File: src/rtl/hilo_mult_if.sv
// Execute-stage bundle between the pipeline and the HI/LO multiply unit:
// start/read requests from the decoder and the result and stall signals back to it.
interface hilo_mult_if #(
   parameter int WIDTH = 32
);
   logic             writehilo;
   logic [WIDTH-1:0] srca;
   logic [WIDTH-1:0] srcb;
   logic             loadhi;
   logic             loadlo;
   logic [WIDTH-1:0] hilo_out;
   logic             busy;
   logic             stall;
   logic             done;

   modport master (
      output writehilo, srca, srcb, loadhi, loadlo,
      input  hilo_out, busy, stall, done
   );

   modport slave (
      input  writehilo, srca, srcb, loadhi, loadlo,
      output hilo_out, busy, stall, done
   );
endinterface

File: src/rtl/hilo_mult_unit.sv
// Multi-cycle unsigned shift-add multiplier owning the architectural HI/LO pair;
// retires BITS_PER_CYCLE multiplier bits per cycle and stalls the pipeline meanwhile.
module hilo_mult_unit #(
   parameter int WIDTH          = 32,
   parameter int BITS_PER_CYCLE = 1
) (
   input logic        clk,
   input logic        reset,
   hilo_mult_if.slave bus
);
   localparam int N  = WIDTH / BITS_PER_CYCLE;
   localparam int CW = $clog2(N + 1);
   localparam int SW = $clog2(2 * WIDTH) + 1;

   typedef enum logic {IDLE, RUN} state_t;

   state_t             state, stateNext;
   logic [WIDTH-1:0]   hi, lo;
   logic [WIDTH-1:0]   mcand, mplier;
   logic [2*WIDTH-1:0] acc, accNext, partial;
   logic [CW-1:0]      count;
   logic [SW-1:0]      shift;
   logic               doneReg;
   logic               startReq, lastCycle;

   // Partial product of the low multiplier digit, placed at the current weight.
   always_comb begin
      partial   = {{WIDTH{1'b0}}, mcand} *
                  {{(2*WIDTH-BITS_PER_CYCLE){1'b0}}, mplier[BITS_PER_CYCLE-1:0]};
      accNext   = acc + (partial << shift);
      startReq  = (state == IDLE) && bus.writehilo;
      lastCycle = (state == RUN) && (count == CW'(1));
   end

   // Next-state logic: a start leaves IDLE, the final digit returns to it.
   always_comb begin
      stateNext = state;
      case (state)
         IDLE: if (startReq)  stateNext = RUN;
         RUN:  if (lastCycle) stateNext = IDLE;
         default:             stateNext = IDLE;
      endcase
   end

   always_ff @(posedge clk or negedge reset) begin
      if (!reset) begin
         state   <= IDLE;
         hi      <= '0;
         lo      <= '0;
         mcand   <= '0;
         mplier  <= '0;
         acc     <= '0;
         count   <= '0;
         shift   <= '0;
         doneReg <= 1'b0;
      end else begin
         state   <= stateNext;
         doneReg <= lastCycle;
         if (startReq) begin
            mcand  <= bus.srca;
            mplier <= bus.srcb;
            acc    <= '0;
            count  <= CW'(N);
            shift  <= '0;
         end else if (state == RUN) begin
            acc    <= accNext;
            mplier <= mplier >> BITS_PER_CYCLE;
            shift  <= shift + SW'(BITS_PER_CYCLE);
            count  <= count - CW'(1);
            // HI/LO change only here, on the edge that retires the last digit.
            if (lastCycle) {hi, lo} <= accNext;
         end
      end
   end

   always_comb begin
      bus.busy     = (state == RUN);
      bus.stall    = bus.busy & (bus.writehilo | bus.loadhi | bus.loadlo);
      bus.done     = doneReg;
      bus.hilo_out = bus.loadhi ? hi : lo;
   end
endmodule
File: src/flat_wrapper.sv
// flat-port wrapper written by rule: the top's interface ports become plain ports
module hilo_mult_unit_flat 
#(
   parameter int WIDTH          = 32,
   parameter int BITS_PER_CYCLE = 1
)
  (clk, reset, bus_writehilo, bus_srca, bus_srcb, bus_loadhi, bus_loadlo, bus_hilo_out, bus_busy, bus_stall, bus_done);
  hilo_mult_if #(.WIDTH(WIDTH)) bus_i ();
  input logic clk;
  input logic reset;
  input wire logic [$bits(bus_i.writehilo)-1:0] bus_writehilo;
  input wire logic [$bits(bus_i.srca)-1:0] bus_srca;
  input wire logic [$bits(bus_i.srcb)-1:0] bus_srcb;
  input wire logic [$bits(bus_i.loadhi)-1:0] bus_loadhi;
  input wire logic [$bits(bus_i.loadlo)-1:0] bus_loadlo;
  output wire logic [$bits(bus_i.hilo_out)-1:0] bus_hilo_out;
  output wire logic [$bits(bus_i.busy)-1:0] bus_busy;
  output wire logic [$bits(bus_i.stall)-1:0] bus_stall;
  output wire logic [$bits(bus_i.done)-1:0] bus_done;
  assign bus_i.writehilo = bus_writehilo;
  assign bus_i.srca = bus_srca;
  assign bus_i.srcb = bus_srcb;
  assign bus_i.loadhi = bus_loadhi;
  assign bus_i.loadlo = bus_loadlo;
  assign bus_hilo_out = bus_i.hilo_out;
  assign bus_busy = bus_i.busy;
  assign bus_stall = bus_i.stall;
  assign bus_done = bus_i.done;
  hilo_mult_unit #(.WIDTH(WIDTH), .BITS_PER_CYCLE(BITS_PER_CYCLE)) u_core (.clk(clk), .reset(reset), .bus(bus_i));
endmodule
File: config.mk
export PLATFORM = ihp-sg13g2
export DESIGN_NAME = hilo_mult_unit_flat
export DESIGN_NICKNAME = d
export VERILOG_FILES = /design/src/rtl/hilo_mult_if.sv /design/src/rtl/hilo_mult_unit.sv /design/src/flat_wrapper.sv
export SDC_FILE = /design/constraint.sdc
export NUM_CORES = 1
export LEC_CHECK = 0
export BUFFER_PORTS_ARGS = -buffer_cell sg13g2_buf_2
export CAP_MARGIN = 30
export CELL_PAD_IN_SITES_DETAIL_PLACEMENT = 2
export CELL_PAD_IN_SITES_GLOBAL_PLACEMENT = 2
export CORE_MARGIN = 20
export CORE_UTILIZATION = 39
export CTS_BUF_LIST = sg13g2_buf_16
export DETAILED_ROUTE_END_ITERATION = 16
export HOLD_SLACK_MARGIN = 0.15
export PLACE_DENSITY = 0.86
export SYNTH_ARGS = -nofsm -noshare
export SYNTH_HDL_FRONTEND = slang
export SYNTH_SLANG_ARGS = --single-unit
export TNS_END_PERCENT = 1
File: constraint.sdc
create_clock -name clk -period 9.91 [get_ports clk]
set_input_delay 1.4865 -clock clk [delete_from_list [all_inputs] [get_ports clk]]
set_output_delay 1.4865 -clock clk [all_outputs]
set_load 0.05 [all_outputs]
==> results.toml, run 1 <==
[status]
outcome = "finished clean"

[final_layout]
drive_above_1_share_pct = 7.08
syn_to_final_growth_pct = 2.95
multi_input_area_mm2 = 0.0186
fin_nets = 2355
diodes = 0
fillers = 5474
seq_area_mm2 = 0.0101

[timing]
drv_fanout = 0
drv_slew = 0
tns_ps = 0
max_clock_freq_ghz = 0.188
fin_skew_ps = 10.5
hold_violations = 0
setup_viol = 0
rsz0062_at_grt = "false"
post-route-min-period_ps = 5320
worst_pin_slew_ps = 994
finalCritPeriodShare_pct = 53.7
slew_headroom_pct = 60.3

[run]
cap_violations = 0

[power]
finalPower_mw = 5.34
leakage_nw = 3130
ir_worst_vdd_uv = 3020
power_density_mw_per_mm2 = 162

[grt]
track_usage_pct = 11.3
grt_pass1_wl_mm = 140
grt_overflow = 0
grt_pass1_vias = 17754
antenna_found_initial = 0
grt_max_degree = 9

[worst_hold_path]
hold_class = "reg -> reg"
whs_endpoint = "u_core.hi[2]"
whs_path_depth = 2
min_from = "u_core.hi[2]"

[synth]
synth_area_mm2 = 0.0321
synth_area_leaders = "dfrbpq_1 32%, mux2_1 8.8%, o21ai_1 6.1%"
yosysMostFrequentCell = "nand2_1"
syn_area_per_cell_um2 = 14.3
ys_ff_latch = 207
yosysTopAreaCell = "dfrbpq_1"
synth_common_cells = "231 x nand2_1, 215 x o21ai_1, 207 x dfrbpq_1"
synth_cells = 2249
synth_fp_nets = 2318
synth_top_area_share_pct = 31.6
yosys_warnings = 1
yosysSeqAreaShare_pct = 31.6
synth.distinct_cells = 38
ys.flop_type = "dfrbpq_1"

[placement]
io_buffers = 103
gp_congestion = 0.586
hpwl_mm = 77.9

[clock_tree]
path_clk_slew_ps = 30
htree_levels = 2
root_buffer = "buf_16"
clockBufferDepth = 3
postCtsHoldBufs = 0
clk_latency_ps = 260
post_cts_resized = 0
numCtsBuffers = 31
postCtsSetupRepairBufs = 0
cts_tree = "built"
cts_sinks = 207

[routing]
drt_iter0_drc = 1277
drcViolationCount = 0
routed_via_density = 7.47
ant_nets = 0
routed_wl_mm = 94.5
drtPass1Iterations = 4
avgRoutedWirePerCell_um = 41.3
vias = 17078

[worst_setup_path]
reg2reg_setup_slack_ps = 4590
critical_path.max_stage_delay_ps = 750
endpoint_kind = "flop"
rr_startpoint = "u_core.shift[4]"
crit_arrival_ps = 5460
rr_endpoint = "u_core.acc[63]"
worst_ep_required_time_ps = 10050
criticalPathCategory = "reg -> reg"
crit_family = "simple AND/OR/NAND/NOR gates"
reg2reg_depth = 25
cp.buffers_inverters = 2
startpoint_type = "flop"
crit_fanout = 8
crit_slowest_cell = "nor3_1"

[floorplanning]
core_mm2 = 0.0812
die_w_um = 327
placementRows = 75
die_h_um = 327
ios = 104
initial_utilization_pct = 39.5
die_area_mm2 = 0.107
nWellTaps = 0
metal layers:
layer   global-route usage (%)  up-vias  routed length, um
Metal4                    1.12       33               5710
Metal5                   0.115        -                482
Metal1                       -     8064                  -
Metal2                    27.5     8367              47200
Metal3                    17.6      614              41100
cell type report:
type / instances / area share [%]
clock buffers: 33 / 4.53
flip-flops and latches: 207 / 30.7
repair buffers: 308 / 7.33
inverters: 70 / 1.16
multi-input cells: 1668 / 56.3
clock inverters: 1 / 0.0165
per-stage QoR:
stage / setup WS (ps) / cells / instance area, um2 / util (%) / hold slack (ps)
6_report: 4590 / 2287 / 33000 / 40.7 / 286
5_1_grt: 4230 / 2287 / 33000 / 40.7 / 302
4_1_cts: 4700 / 2287 / 33000 / 40.7 / 285
3_5_place_dp: 4750 / 2253 / 31500 / 38.8 / 278
3_3_place_gp: 5030 / 2253 / 31500 / 38.8 / 271
2_1_floorplan: 6250 / 2249 / 32100 / - / 262
tightest hold or removal path, stage by stage (launching register included):
cell,delay [ps]
dfrbpq_1,180
nand2_1,40
o21ai_1,40
layout by cell type (no fill, tap or decap), types with 14 or more instances in the layout:
| cell type | n |
|---|---|
| nand2_1 | 231 |
| and2_1 | 72 |
| a21oi_1 | 119 |
| dfrbpq_1 | 207 |
| a22oi_1 | 63 |
| nor2_1 | 135 |
| a221oi_1 | 66 |
| xnor2_1 | 85 |
| buf_1 | 205 |
| nand2b_1 | 39 |
| and3_1 | 14 |
| nor3_1 | 61 |
| nor4_1 | 18 |
| nand3b_1 | 15 |
| buf_16 | 33 |
| o21ai_1 | 215 |
| nor2b_1 | 26 |
| or3_1 | 30 |
| inv_1 | 70 |
| mux2_1 | 156 |
| mux4_1 | 24 |
| or2_1 | 23 |
| a21o_1 | 79 |
| nand3_1 | 86 |
| buf_2 | 103 |
| xor2_1 | 43 |
| nand4_1 | 27 |
power breakdown:
| part | internal [mW] | total, mW | switching, mW |
|---|---|---|---|
| combinational | 0.991 | 2.68 | 1.69 |
| clock | 0.485 | 0.752 | 0.265 |
| sequential | 1.66 | 1.91 | 0.246 |
registers in the layout (all words and copies together) (netlist names):
| register | cells |
|---|---|
| u_core.acc | 64 |
| u_core.bus.busy | 1 |
| u_core.bus.done | 1 |
| u_core.count | 6 |
| u_core.hi | 32 |
| u_core.lo | 32 |
| u_core.mcand | 32 |
| u_core.mplier | 32 |
| u_core.shift | 7 |
worst max-delay path by stage:
stage	start	to	slack (ps)	depth (start not counted)
2_1_floorplan	bus_writehilo	bus_stall	6250	4
3_3_place_gp	u_core.shift[4]	u_core.acc[63]	5030	25
3_5_place_dp	u_core.shift[0]	u_core.acc[63]	4750	28
4_1_cts	u_core.shift[0]	u_core.acc[63]	4700	28
5_1_grt	u_core.shift[0]	u_core.acc[63]	4230	28
6_report	u_core.shift[4]	u_core.acc[63]	4590	25
kinds of logic (layout without fill, tap and decap cells):
kind of cell | count (synthesis) | after routing | synth area share [%]
flops | 207 | 207 | 31.6
mux | 182 | 182 | 11.8
simple gates | 805 | 805 | 22.2
xor+xnor | 128 | 128 | 5.79
compound gates | 553 | 553 | 18.2
buf+inv | 374 | 412 | 10.5
(Power assumes the default switching activity.)
==> run 2: changes to the inputs <==
Settings changed: ABC_AREA from default to 1, PLACE_DENSITY 0.86 to 0.89.
Clock period 9.91 ns to 5.08 ns, I/O delays scaled along.
==> run 2 against run 1 <==
  * Synthesized cell count down 16%
  * Synthesized area decreased by 20%
  * Worst setup slack lost 3900 ps
  * Global-route usage down 1.9 points
  * Count of clock-buffer cells in the layout did not move
  * Final cell count fell by 9.1%
  * Die area down 18%
  * Sequential share of layout area up 5.3 points
  * Combinational power up 78%
  * Register-to-register slack lost 3900 ps
==> results.toml, run 2 <==
[power]
switching_power_mw = 3.94
ir_worst_vdd_uv = 30500
power_density_mw_per_mm2 = 352
p_sw_share_pct = 39.8
seq_power_share_pct = 37.4
pwr-share-clk_pct = 14.6
p_comb_share_pct = 48.0
leakage_nw = 2380
p_int_mw = 5.97

[worst_setup_path]
criticalPathCategory = "reg -> reg"
reg2reg_setup_slack_ps = 690
critical_path.max_stage_delay_ps = 250
reg2reg_depth = 51
critical_path.most_common_cell = "nand2_2"
endpoint_kind = "flop"
crit_slowest_cell = "dfrbpq_1"
rr_endpoint = "u_core.hi[31]"
rr_startpoint = "u_core.shift[0]"
crit_fanout = 8
worst_ep_required_time_ps = 5210
crit_arrival_ps = 4520
startpoint_type = "flop"

[clock_tree]
htree_levels = 2
postCtsHoldBufs = 0
clockBufferDepth = 3
path_clk_slew_ps = 30
numCtsBuffers = 31
root_buffer = "buf_16"
postCtsSetupRepairBufs = 0
cts_tree = "built"
clk_latency_ps = 260
post_cts_resized = 0
cts_sinks = 207

[floorplanning]
placementRows = 67
die_w_um = 296
die_h_um = 296
die_area_mm2 = 0.0879
nWellTaps = 0
initial_utilization_pct = 39.6
ios = 104
core_mm2 = 0.0648

[routing]
wl_metal4_mm = 1.23
routed_via_density = 6.17
ant_nets = 0
routed_wl_mm = 64.3
drtPass1Iterations = 4
drcViolationCount = 0
vias = 12824
avgRoutedWirePerCell_um = 30.9
wl_metal3_mm = 27.3
metal2_length_mm = 35.8
drt_iter0_drc = 634

[final_layout]
fin_nets = 2147
final_cell_mix = "407 x nand2_1, 218 x nor2_1, 207 x dfrbpq_1"
drive_above_1_share_pct = 13.6
fillers = 4430
syn_to_final_growth_pct = 9.90
regMostFlops = "u_core.acc"
largest_register_ff_count = 64
mostFrequentLayoutCell = "nand2_1"
diodes = 0

[timing]
drv_fanout = 0
tns_ps = 0
setup_viol = 0
slew_headroom_pct = 85.7
worst_pin_slew_ps = 358
finalCritPeriodShare_pct = 86.5
holdWs_ps = 291
fin_skew_ps = 14.4
post-route-min-period_ps = 4390
hold_violations = 0
drv_slew = 0
max_clock_freq_ghz = 0.228
rsz0062_at_grt = "false"

[synth]
synth-simple-area-share_pct = 30.2
synth_mux_area_share_pct = 8.28
syn_area_per_cell_um2 = 13.6
synth_cells = 1885
synth_xor_area_share_pct = 3.62
ys_ff_latch = 207
synth_fp_nets = 1954
yosysSeqAreaShare_pct = 39.5
synth_comb_area_leader = "simple AND/OR/NAND/NOR gates"
synth_area_leaders = "dfrbpq_1 40%, nand2_1 12%, mux2_1 8.3%"
yosysMostFrequentCell = "nand2_1"
yosys_warnings = 1
synth_common_cells = "407 x nand2_1, 218 x nor2_1, 207 x dfrbpq_1"
synth_compound_area_share_pct = 11.1
ys.flop_type = "dfrbpq_1"
synth.distinct_cells = 36
synth_top_area_share_pct = 39.5
yosysTopAreaCell = "dfrbpq_1"
synth_area_mm2 = 0.0256

[status]
outcome = "finished clean"

[grt]
track_usage_pct = 9.45
grt_max_degree = 9
grt_pass1_wl_mm = 99.9
antenna_found_initial = 0
grt_overflow = 0
grt_pass1_vias = 14044

[placement]
hpwl_mm = 51.9
gp_congestion = 0.534
io_buffers = 103

[worst_hold_path]
hold_class = "reg -> reg"
min_from = "u_core.acc[21]"
whs_endpoint = "u_core.acc[21]"
whs_path_depth = 2

[run]
cap_violations = 0
-- run 2: cell type report --
cell class / count / area [um2] / area share [%]
Clock buffer: 33 / 1500 / 5.31
Clock inverter: 1 / 5.44 / 0.0193
Inverter: 148 / 844 / 2.99
Multi-Input combinational cell: 1433 / 13600 / 48.4
Sequential cell: 207 / 10100 / 36.0
Timing Repair Buffer: 257 / 2060 / 7.29
-- run 2: critical path, delay by kind of cell, from the launching register on --
kind	cells	cell delay, ps
buffers and inverters	4	630
AOI/OAI and AO/OA	3	260
muxes	1	170
DFF	1	250
and+or+nand+nor	43	2990
-- run 2: worst max path at each step --
stage,startpoint,endpoint,slack (ps),cells past startpoint
after floorplan,u_core.mplier[0],u_core.acc[63],1840,56
after global routing,u_core.shift[0],u_core.hi[31],190,56
after CTS,u_core.mplier[0],u_core.hi[31],670,49
after global placement,u_core.shift[0],u_core.acc[63],1030,56
final,u_core.shift[0],u_core.hi[31],690,51
after detailed placement,u_core.shift[0],u_core.hi[31],770,56
-- run 2: power by group through the flow --
stage,Clock [mW],Combinational (mW),Sequential (mW)
6_report,1.45,4.76,3.71
2_1_floorplan,0,3.49,3.58
3_3_place_gp,0,4.47,3.68
4_1_cts,1.46,4.77,3.71
5_1_grt,1.52,5.26,3.77
3_5_place_dp,0,4.70,3.71
-- run 2: cell families after synthesis --
family,after synthesis
compound gates,306
simple gates,946
flops,207
buf+inv,245
xor+xnor,64
mux,117
-- run 2: routing by layer --
metal	track usage, %	part of all wire [%]	vias to the layer above
Metal4	0.180	1.9	0
Metal5	0	0	-
Metal1	-	-	6615
Metal2	24.4	56	6048
Metal3	14.3	42	161
-- run 2: through the flow --
step	utilization [%]	std cells	power [mW]	worst slack (ps)	cell area, um2
2_1_floorplan	-	1885	7.07	1840	25600
3_3_place_gp	41.2	2045	8.15	1030	26700
3_5_place_dp	41.2	2045	8.41	766	26700
4_1_cts	43.5	2079	9.94	667	28200
5_1_grt	43.5	2079	10.6	189	28200
6_report	43.5	2079	9.91	686	28200
==> run 3: changes to the inputs <==
Settings changed: CORE_MARGIN 20 to 25.
==> run 3 against run 2 <==
  * Global-route usage shrank 0.65 points
  * Sequential share of layout area about the same
  * Non-clock buffer count unchanged
  * Critical endpoint is now u_core.acc[63]
  * Largest cell class unchanged
  * Largest power group unchanged
  * Highest routed layer unchanged
==> results.toml, run 3 (same netlist as run 2, synthesis figures left out) <==
[status]
outcome = "finished clean"

[floorplanning]
core_mm2 = 0.0648
die_w_um = 306
nWellTaps = 0
placementRows = 67
die_area_mm2 = 0.0939
initial_utilization_pct = 39.6
ios = 104
die_h_um = 306

[final_layout]
drive_above_1_share_pct = 13.6
mostFrequentLayoutCell = "nand2_1"
final_cell_mix = "407 x nand2_1, 218 x nor2_1, 207 x dfrbpq_1"
regMostFlops = "u_core.acc"
syn_to_final_growth_pct = 9.90
diodes = 0
fin_nets = 2147
largest_register_ff_count = 64

[clock_tree]
postCtsHoldBufs = 0
postCtsSetupRepairBufs = 0
root_buffer = "buf_16"
cts_sinks = 207
post_cts_resized = 0
path_clk_slew_ps = 30
clockBufferDepth = 3
htree_levels = 2
clk_latency_ps = 250
numCtsBuffers = 31
cts_tree = "built"

[grt]
antenna_found_initial = 0
grt_overflow = 0
track_usage_pct = 8.81
grt_pass1_vias = 14037
grt_max_degree = 9
grt_pass1_wl_mm = 98.8

[timing]
tns_ps = 0
setup_viol = 0
max_clock_freq_ghz = 0.231
fin_skew_ps = 9.44
drv_fanout = 0
worst_slack_ps = 748
holdWs_ps = 293
finalCritPeriodShare_pct = 85.3
rsz0062_at_grt = "false"
hold_violations = 0
worst_pin_slew_ps = 495
drv_slew = 0
post-route-min-period_ps = 4330
slew_headroom_pct = 80.3

[power]
ir_worst_vdd_uv = 7330
power_density_mw_per_mm2 = 351
leakage_nw = 2380
finalPower_mw = 9.88

[worst_hold_path]
min_from = "u_core.acc[1]"
hold_class = "reg -> reg"

[run]
cap_violations = 0

[routing]
avgRoutedWirePerCell_um = 30.8
drt_iter0_drc = 515
drtPass1Iterations = 4
routed_wl_mm = 63.9
routed_via_density = 6.18
drcViolationCount = 0
vias = 12857
ant_nets = 0

[worst_setup_path]
crit_arrival_ps = 4460
crit_start = "u_core.mplier[0]"
cp.buffers_inverters = 2
startpoint_type = "flop"
crit_family = "simple AND/OR/NAND/NOR gates"
critical_path.max_stage_delay_ps = 230
worst_ep_required_time_ps = 5210
crit_fanout = 8
critical_path.most_common_cell = "nand2_2"
rr_startpoint = "u_core.mplier[0]"
endpoint_kind = "flop"
criticalPathCategory = "reg -> reg"
crit_slowest_cell = "dfrbpq_1"

[placement]
place_ws_ps = 788
gp_congestion = 0.517
io_buffers = 103
hpwl_mm = 52.0
==> run 3: tightest hold or removal path, cell delays in order (launching register included) <==
cell and delay, ps:
dfrbpq_1 180, nand2_1 40, o21ai_1 40
==> run 3: through the flow <==
step                util, %  cells  instance area (um2)
global route           43.5   2079                28200
floorplan                 -   1885                25600
detailed placement     41.2   2045                26700
global placement       41.2   2045                26700
finish                 43.5   2079                28200
CTS                    43.5   2079                28200
==> run 3: layer usage <==
layer   wire length (um)  vias up  share of wire [%]  track usage (%)
Metal3             27800      166                 43             13.7
Metal4              1250        0                2.0          0.00910
Metal5                 0        -                  0                0
Metal1                 -     6613                  -                -
Metal2             34900     6078                 55             22.4
==> run 3: final timing paths <==
kind / end / slack (ps) / cells after the start
worst min register to register: u_core.acc[1] / 290 / 2
worst max-delay path: u_core.acc[63] / 750 / 56
max in group asynchronous: u_core.hi[12] / 3020 / 6
worst min-delay path: u_core.acc[1] / 290 / 2
worst max register to register: u_core.acc[63] / 750 / 56
min in group asynchronous: u_core.mplier[8] / 750 / 1
==> run 3: area by class of cell <==
class,instances,area (um2)
inverter,148,844
fill,4439,36600
sequential,207,10100
timing repair buffer,257,2050
clock buffer,33,1500
multi-input combinational,1433,13600
clock inverter,1,5.44
==> run 3: power by group <==
group / internal [mW] / switching [mW]
clock: 0.945 / 0.500
combinational: 1.65 / 3.08
sequential: 3.37 / 0.331
total: 5.97 / 3.91
